<file path="src/rtl/larpix_piso_rx.sv">
// UART receiver for one LArPix piso lane: deframes start/WIDTH/stop frames,
// checks odd parity and hands packets to a valid/ready consumer.
module larpix_piso_rx #(
  parameter int OVERSAMPLE = 4,
  parameter int WIDTH      = 64
) (
  input  logic             clk,
  input  logic             reset,
  input  logic             rx_in,
  output logic [WIDTH-1:0] packet_out,
  output logic             packet_valid,
  input  logic             packet_ready,
  output logic             parity_error,
  output logic             framing_error,
  output logic             overrun,
  output logic [15:0]      packet_count
);

  localparam int TW = (OVERSAMPLE > 1) ? $clog2(OVERSAMPLE) : 1;
  localparam int BW = (WIDTH > 1) ? $clog2(WIDTH) : 1;
  localparam logic [TW-1:0] HALF_M1  = TW'(OVERSAMPLE / 2 - 1);
  localparam logic [TW-1:0] FULL_M1  = TW'(OVERSAMPLE - 1);
  localparam logic [BW-1:0] LAST_BIT = BW'(WIDTH - 1);

  if ((OVERSAMPLE < 4) || ((OVERSAMPLE % 2) != 0)) begin : g_bad_oversample
    $error("larpix_piso_rx: OVERSAMPLE must be even and at least 4");
  end

  typedef enum logic [2:0] {
    S_IDLE  = 3'd0,
    S_START = 3'd1,
    S_DATA  = 3'd2,
    S_STOP  = 3'd3,
    S_BREAK = 3'd4
  } state_t;

  // LArPix packets carry odd parity; an even count of ones is an error.
  function automatic logic odd_parity_err(input logic [WIDTH-1:0] p);
    return ~(^p);
  endfunction

  state_t            state_q, state_d;
  logic [1:0]        sync_q, sync_d;
  logic              rx_prev_q, rx_prev_d;
  logic [TW-1:0]     timer_q, timer_d;
  logic [BW-1:0]     bit_idx_q, bit_idx_d;
  logic [WIDTH-1:0]  shift_q, shift_d;
  logic [WIDTH-1:0]  packet_q, packet_d;
  logic              valid_q, valid_d;
  logic              perr_q, perr_d;
  logic              ferr_q, ferr_d;
  logic              ovr_q, ovr_d;
  logic [15:0]       count_q, count_d;

  logic rx_s, fall_s, deliver_s, frame_err_s, accept_s, load_s;

  // Frame FSM: synchronizer, bit timing, deserialization.
  always_comb begin
    sync_d      = {sync_q[0], rx_in};
    rx_s        = sync_q[1];
    rx_prev_d   = rx_s;
    fall_s      = rx_prev_q & ~rx_s;
    state_d     = state_q;
    timer_d     = timer_q + TW'(1);
    bit_idx_d   = bit_idx_q;
    shift_d     = shift_q;
    deliver_s   = 1'b0;
    frame_err_s = 1'b0;
    case (state_q)
      S_IDLE: begin
        timer_d = '0;
        if (fall_s) state_d = S_START;
        else        state_d = S_IDLE;
      end
      S_START: begin
        if (timer_q == HALF_M1) begin
          timer_d   = '0;
          bit_idx_d = '0;
          if (!rx_s) state_d = S_DATA;
          else       state_d = S_IDLE;
        end else begin
          state_d = S_START;
        end
      end
      S_DATA: begin
        if (timer_q == FULL_M1) begin
          timer_d = '0;
          shift_d = {rx_s, shift_q[WIDTH-1:1]};
          if (bit_idx_q == LAST_BIT) state_d = S_STOP;
          else                       bit_idx_d = bit_idx_q + BW'(1);
        end else begin
          state_d = S_DATA;
        end
      end
      S_STOP: begin
        if (timer_q == FULL_M1) begin
          timer_d = '0;
          if (rx_s) begin
            deliver_s = 1'b1;
            state_d   = S_IDLE;
          end else begin
            frame_err_s = 1'b1;
            shift_d     = '0;
            state_d     = S_BREAK;
          end
        end else begin
          state_d = S_STOP;
        end
      end
      S_BREAK: begin
        timer_d = '0;
        if (rx_s) state_d = S_IDLE;
        else      state_d = S_BREAK;
      end
      default: begin
        timer_d = '0;
        state_d = S_IDLE;
      end
    endcase
  end

  // Holding register: a same-cycle accept frees the slot for a new load.
  always_comb begin
    accept_s = valid_q & packet_ready;
    load_s   = deliver_s & (~valid_q | accept_s);
    packet_d = packet_q;
    perr_d   = perr_q;
    count_d  = count_q;
    valid_d  = valid_q;
    if (load_s) begin
      packet_d = shift_q;
      perr_d   = odd_parity_err(shift_q);
      count_d  = count_q + 16'd1;
      valid_d  = 1'b1;
    end else if (accept_s) begin
      valid_d = 1'b0;
    end else begin
      valid_d = valid_q;
    end
    ferr_d = frame_err_s;
    ovr_d  = deliver_s & ~load_s;
  end

  // State and output registers.
  always_ff @(posedge clk) begin
    if (reset) begin
      state_q   <= S_IDLE;
      sync_q    <= 2'b11;
      rx_prev_q <= 1'b1;
      timer_q   <= '0;
      bit_idx_q <= '0;
      shift_q   <= '0;
      packet_q  <= '0;
      valid_q   <= 1'b0;
      perr_q    <= 1'b0;
      ferr_q    <= 1'b0;
      ovr_q     <= 1'b0;
      count_q   <= 16'd0;
    end else begin
      state_q   <= state_d;
      sync_q    <= sync_d;
      rx_prev_q <= rx_prev_d;
      timer_q   <= timer_d;
      bit_idx_q <= bit_idx_d;
      shift_q   <= shift_d;
      packet_q  <= packet_d;
      valid_q   <= valid_d;
      perr_q    <= perr_d;
      ferr_q    <= ferr_d;
      ovr_q     <= ovr_d;
      count_q   <= count_d;
    end
  end

  assign packet_out    = packet_q;
  assign packet_valid  = valid_q;
  assign parity_error  = perr_q;
  assign framing_error = ferr_q;
  assign overrun       = ovr_q;
  assign packet_count  = count_q;

endmodule

</file>
<file path="config.mk">
export PLATFORM = asap7
export DESIGN_NAME = larpix_piso_rx
export DESIGN_NICKNAME = d
export VERILOG_FILES = /design/src/rtl/larpix_piso_rx.sv
export SDC_FILE = /design/constraint.sdc
export NUM_CORES = 1
export LEC_CHECK = 0
export BUFFER_PORTS_ARGS = -buffer_cell BUFx2_ASAP7_75t_R
export CORE_ASPECT_RATIO = 1.25
export CORE_MARGIN = 0.5
export CORE_UTILIZATION = 59
export CORNER = TC
export DETAILED_ROUTE_END_ITERATION = 7
export GPL_TIMING_DRIVEN = 1
export HOLD_SLACK_MARGIN = 2.0
export MAX_ROUTING_LAYER = M5
export PLACE_DENSITY = 0.81
export SYNTH_ARGS = -nofsm -noshare
export SYNTH_HDL_FRONTEND = slang
export SYNTH_SLANG_ARGS = --single-unit
</file>
<file path="constraint.sdc">
# times in ps, capacitances in fF
create_clock -name clk -period 510 [get_ports clk]
set_input_delay 25.5 -clock clk [delete_from_list [all_inputs] [get_ports clk]]
set_output_delay 25.5 -clock clk [all_outputs]
set_load 0.5 [all_outputs]
</file>
==> out/results.ini, run 1 <==
[global_routing]
grt_pass1_vias=6388
grt_max_degree=139
grt_overflow=0
grt_pass1_wl_mm=2.77
grtUsageTotal_pct=12.5

[sta]
fin_skew_ps=5.68
hold_viol_final=0
rsz0062_at_grt=false
drv_slew=0
tns_ps=0
worst_pin_slew_ps=237
fmax_ghz=2.36
final.setup.worst_slack_ps=86.8
max_slew_margin_pct=25.9
setup_viol=0
fin_crit_sh_pct=83.0
fin_crit_ps=423

[cells_and_area]
multi_input_area_um2=52.3
drive_above_1_share_pct=36.5
antenna_cells=0
final-seq-area_um2=47.2
n_fill_cell=988
mostFrequentLayoutCells=INVx1, DFFHQNx1, BUFx2
utilization_pct=66.5
area_growth_pct=10.6
nNetsFinal=945

[yosys]
seq_area_frac_synth_pct=42.6
synthCells=881
synth_seq_cells=162
synth_nets=885
synth_area_per_cell_um2=0.126
yosysUniqueCellTypes=24
netlist_area_um2=111
ys.warnings.count=1

[routing]
dr.pass1.iters=4
drt-vias-per-instance=6.43
drc_errors=0
vias=6833
wl_m2_um=694
wl_m4_um=93
routedWlPerCell_um=1.55
drtIter0Drc=180
dr_wl_m3_um=820
routed_wl_mm=1.65
top_layer=M5
route.antenna.remaining_nets=0

[run]
cap_violations=0

[power_and_ir_drop]
ir_worst_vdd_mv=2.52
leakagePower_nw=130
power_density_nw_per_um2=5740

[placed_design]
place_hpwl_mm=1.03
dp_slack_ps=96.3
gp_congestion=0.558
io_buffers=87

[cts]
clk_latency_ps=85
postCtsSetupBuffers=0
cts-root-buf=BUFx4
cts_buffer_depth=2
clkTransAtPathRegs_ps=16
postCtsHoldBufs=7
cts_inserted_buffers=17
cts_tree=done
clock_sinks=162
ctsResizeCount=0
cts.htree.levels=4

[critical_path]
worstPathArrival_ps=493
path_class=reg2reg
path_max_fanout=72
crit_required_ps=580
startpoint_type=register
end_kind=register

[run_status]
status=finished clean

[floorplanning]
rows=56
die_x_um=13.3
die_h_um=16.3
start_util_pct=60.2
pin_count=88
dieArea_um2=217
core-area_um2=185

[min_path]
hp-class=in2reg

[through the flow]
stage | power [mW] | instance area (um^2) | hold slack (ps) | std cells
final | 0.705 | 123 | 5.56 | 1063
after global placement | 0.401 | 117 | 46.7 | 1026
after CTS | 0.708 | 122 | 3.32 | 1062
after global routing | 0.719 | 123 | 4.13 | 1063
after floorplan | 0.400 | 111 | 33.2 | 881
after detailed placement | 0.401 | 117 | 47.1 | 1026
[worst max-delay path, cell delays in order, from the launching register on]
cell,delay [ps]
DFFHQNx1,83
OR4x1,51
OR4x1,45
BUFx6f,36
BUFx24,64
NAND2x1,26
OA211x2,30
[flip-flops by register name (all words and copies together), names as in the netlist]
signal,cells
overrun,1
sync_q,2
packet_valid,1
packet_out,64
rx_prev_q,1
timer_q,2
parity_error,1
state_q,3
shift_q,64
framing_error,1
bit_idx_q,6
packet_count,16
[cell type report]
type / count / share of cell area (%)
repair buffers: 100 / 6.50
multi-input cells: 497 / 42.6
inverters: 163 / 5.82
clock buffers: 26 / 3.74
clock inverters: 3 / 0.178
flip-flops and latches: 162 / 38.5
well taps: 112 / 2.66
[logic make-up (layout without fill, tap and decap cells)]
logic type / count (synthesis) / in the layout / synth area share (%)
buffers and inverters: 222 / 292 / 10.3
AND/OR/NAND/NOR: 273 / 273 / 21.8
flip-flops: 162 / 162 / 42.6
AO/OA/AOI/OAI: 153 / 153 / 15.1
XOR/XNOR: 71 / 71 / 10.3
[cell usage after synthesis]
cell type / instances / area (um^2)
INVx1: 163 / 7.13
BUFx2: 57 / 4.16
BUFx3: 2 / 0.175
OA211x2: 66 / 7.70
OR5x1: 2 / 0.233
OAI21x1: 5 / 0.583
AND4x1: 2 / 0.204
XNOR2x1: 1 / 0.175
AOI211x1: 1 / 0.175
AO221x1: 2 / 0.292
AND5x1: 1 / 0.117
AND3x1: 16 / 1.40
OA21x2: 67 / 6.84
OR3x1: 76 / 6.65
AND2x2: 8 / 0.700
AOI21x1: 4 / 0.467
OR4x1: 11 / 1.12
XNOR2x2: 63 / 10.1
NAND2x1: 80 / 7.00
AO21x1: 8 / 0.700
OR2x2: 6 / 0.525
XOR2x2: 7 / 1.12
DFFHQNx1: 162 / 47.2
NOR2x1: 71 / 6.21
[report_power, final]
| part | internal [mW] | switching [mW] | total [mW] |
|---|---|---|---|
| sequential | 0.378 | 0.000870 | 0.379 |
| clock | 0.183 | 0.133 | 0.316 |
| combinational | 0.00244 | 0.00807 | 0.0106 |
[worst paths after layout]
kind / startpoint / end / slack, ps / cells past startpoint
hold reg to reg: sync_q[0]$_SDFF_PP1_ / sync_q[1]$_SDFF_PP1_ / 47 / 1
hold / removal: packet_ready / packet_valid$_SDFFE_PP0P_ / 6 / 5
setup / recovery: state_q[0]$_SDFFE_PP0P_ / packet_out[35]$_SDFFE_PP0P_ / 87 / 6
setup reg to reg: state_q[0]$_SDFFE_PP0P_ / packet_out[35]$_SDFFE_PP0P_ / 87 / 6
[per-layer routing]
metal / vias to the layer above / track usage (%)
M6: 0 / -
M4: 57 / 2.78
M3: 256 / 19.7
M7: - / -
M5: 0 / 2.74
M1: 2899 / -
M2: 3621 / 21.6
No activity file was read; power rests on OpenSTA's default activity.
==> inputs of run 2 (changes only) <==
--- a/config.mk
+++ b/config.mk
@@ -5,6 +5,7 @@
 export SDC_FILE = /design/constraint.sdc
 export NUM_CORES = 1
 export LEC_CHECK = 0
+export ABC_AREA = 1
 export BUFFER_PORTS_ARGS = -buffer_cell BUFx2_ASAP7_75t_R
 export CORE_ASPECT_RATIO = 1.25
 export CORE_MARGIN = 0.5
==> constraint.sdc (replaced) <==
# times in ps, capacitances in fF
create_clock -name clk -period 400 [get_ports clk]
set_input_delay 20 -clock clk [delete_from_list [all_inputs] [get_ports clk]]
set_output_delay 20 -clock clk [all_outputs]
set_load 0.5 [all_outputs]
==> run 2 against run 1 <==
Sequential power rose by 27%. Combinational power rose by 27%. Core utilization shrank 0.28 points. Via count rose by 1.6%. Highest routed layer unchanged.
==> out/results.ini, run 2 <==
[run_status]
status=finished clean

[sta]
whs_ps=6.41
hold_viol_final=0
max_slew_margin_pct=36.9
rsz0062_at_grt=false
fin_skew_ps=5.39
setup_viol=0
drv_slew=0
fin_crit_ps=350
fin_crit_sh_pct=87.4
fmax_ghz=2.86
worst_pin_slew_ps=202
tns_ps=0

[floorplanning]
pin_count=88
core-area_um2=184
rows=56
start_util_pct=59.9
die_h_um=16.3
dieArea_um2=215
die_x_um=13.2

[cts]
clk_latency_ps=83
cts.htree.levels=4
clkTransAtPathRegs_ps=16
ctsResizeCount=0
cts_tree=done
cts-root-buf=BUFx4
cts_buffer_depth=2
postCtsSetupBuffers=0
postCtsHoldBufs=8
cts_inserted_buffers=17
clock_sinks=162

[placed_design]
gp_congestion=0.555
place_hpwl_mm=1.14
io_buffers=87

[critical_path]
startpoint_type=register
crit_required_ps=474
r2r_setup_slack_ps=50
end_kind=register
path_class=reg2reg
path_max_fanout=63
worstPathArrival_ps=424

[power_and_ir_drop]
comb_power_share_pct=1.5
p_switching_mw=0.179
ir_worst_vdd_mv=2.59
leakagePower_nw=135
clockPowerShare_pct=44.7
switching_share_pct=19.9
power_density_nw_per_um2=7380
pwr-share-seq_pct=53.8
internal-power_mw=0.719

[global_routing]
grt_max_degree=137
grt_pass1_vias=6398
grt_overflow=0
grt_pass1_wl_mm=2.88
grtUsageTotal_pct=13.2

[yosys]
synth_seq_cells=162
synth_most_common_cell=INVx1
netlist_area_um2=110
synthCells=848
netlist.area_leader.share_pct=42.9
ys_top_cells_by_count=INVx1, DFFHQNx1, OA21x2, AO21x1, XOR2x2
ys.warnings.count=1
synthFlopType=DFFHQNx1
synth_nets=852
seq_area_frac_synth_pct=42.9
yosysUniqueCellTypes=33
ys_top_cells_by_area=DFFHQNx1, OA21x2, XOR2x2, OA211x2, INVx1
synth_area_per_cell_um2=0.130
synth_top_cell_by_area=DFFHQNx1
synthArstFlopShare_pct=0

[cells_and_area]
mostFrequentLayoutCells=INVx1, DFFHQNx1, OA21x2
area_growth_pct=10.6
drive_above_1_share_pct=46.9
antenna_cells=0
nNetsFinal=920

[min_path]
hp-class=in2reg

[routing]
drc_errors=0
routed_wl_mm=1.72
drt-vias-per-instance=6.69
dr.pass1.iters=3
drtIter0Drc=137
routedWlPerCell_um=1.66
vias=6942
route.antenna.remaining_nets=0

[run]
cap_violations=0

run 2: cell families after synthesis:
| logic type | synth area share, % |
|---|---|
| buf+inv | 10.8 |
| compound gates | 28.7 |
| flops | 42.9 |
| xor+xnor | 10.1 |
| simple gates | 7.51 |
run 2: power by group through the flow:
stage          logic, mW  registers (mW)  clock network, mW
5_1_grt           0.0143           0.482              0.418
4_1_cts           0.0135           0.483              0.404
3_5_place_dp      0.0123           0.498                  0
3_3_place_gp      0.0123           0.498                  0
2_1_floorplan     0.0122           0.498                  0
6_report          0.0135           0.483              0.401
run 2: area by class of cell:
class,instances,area [um^2]
fillers,992,62.0
multi-input cells,464,51.0
flip-flops and latches,162,47.2
repair buffers,103,7.92
inverters,168,7.52
clock buffers,25,4.56
well taps,112,3.27
clock inverters,3,0.219
run 2: worst max-delay path: stages (launching register included):
cell	delay [ps]
DFFHQNx1	73
INVx1	25
OR3x1	38
AO21x2	31
BUFx3	44
AO21x1	45
OA211x2	35
run 2: path summary, 6_finish.rpt:
| path | cells after the start | to | from |
|---|---|---|---|
| worst max-delay path | 6 | shift_q[33]$_SDFFE_PP0P_ | state_q[2]$_SDFFE_PP0P_ |
| worst min-delay path | 4 | bit_idx_q[3]$_SDFFE_PP0P_ | reset |
| worst max register to register | 6 | shift_q[33]$_SDFFE_PP0P_ | state_q[2]$_SDFFE_PP0P_ |
| worst min register to register | 1 | sync_q[1]$_SDFF_PP1_ | sync_q[0]$_SDFF_PP1_ |
run 2: metrics by stage:
step | instances | util [%] | setup WS [ps] | area, um^2 | power [mW]
floorplan | 848 | - | 111 | 110 | 0.510
global placement | 1001 | 63.3 | 63.1 | 116 | 0.510
detailed placement | 1001 | 63.3 | 57.1 | 116 | 0.510
CTS | 1037 | 66.2 | 58.1 | 122 | 0.901
global route | 1037 | 66.2 | 45.6 | 122 | 0.914
finish | 1037 | 66.2 | 50.5 | 122 | 0.897
run 2: metal layers:
layer | global-route usage, % | routed length, um | vias up
M2 | 22.1 | 658 | 3714
M5 | 3.64 | 58 | 0
M6 | - | 0 | 0
M3 | 21.4 | 898 | 285
M1 | - | - | 2871
M7 | - | 0 | -
M4 | 2.30 | 106 | 72
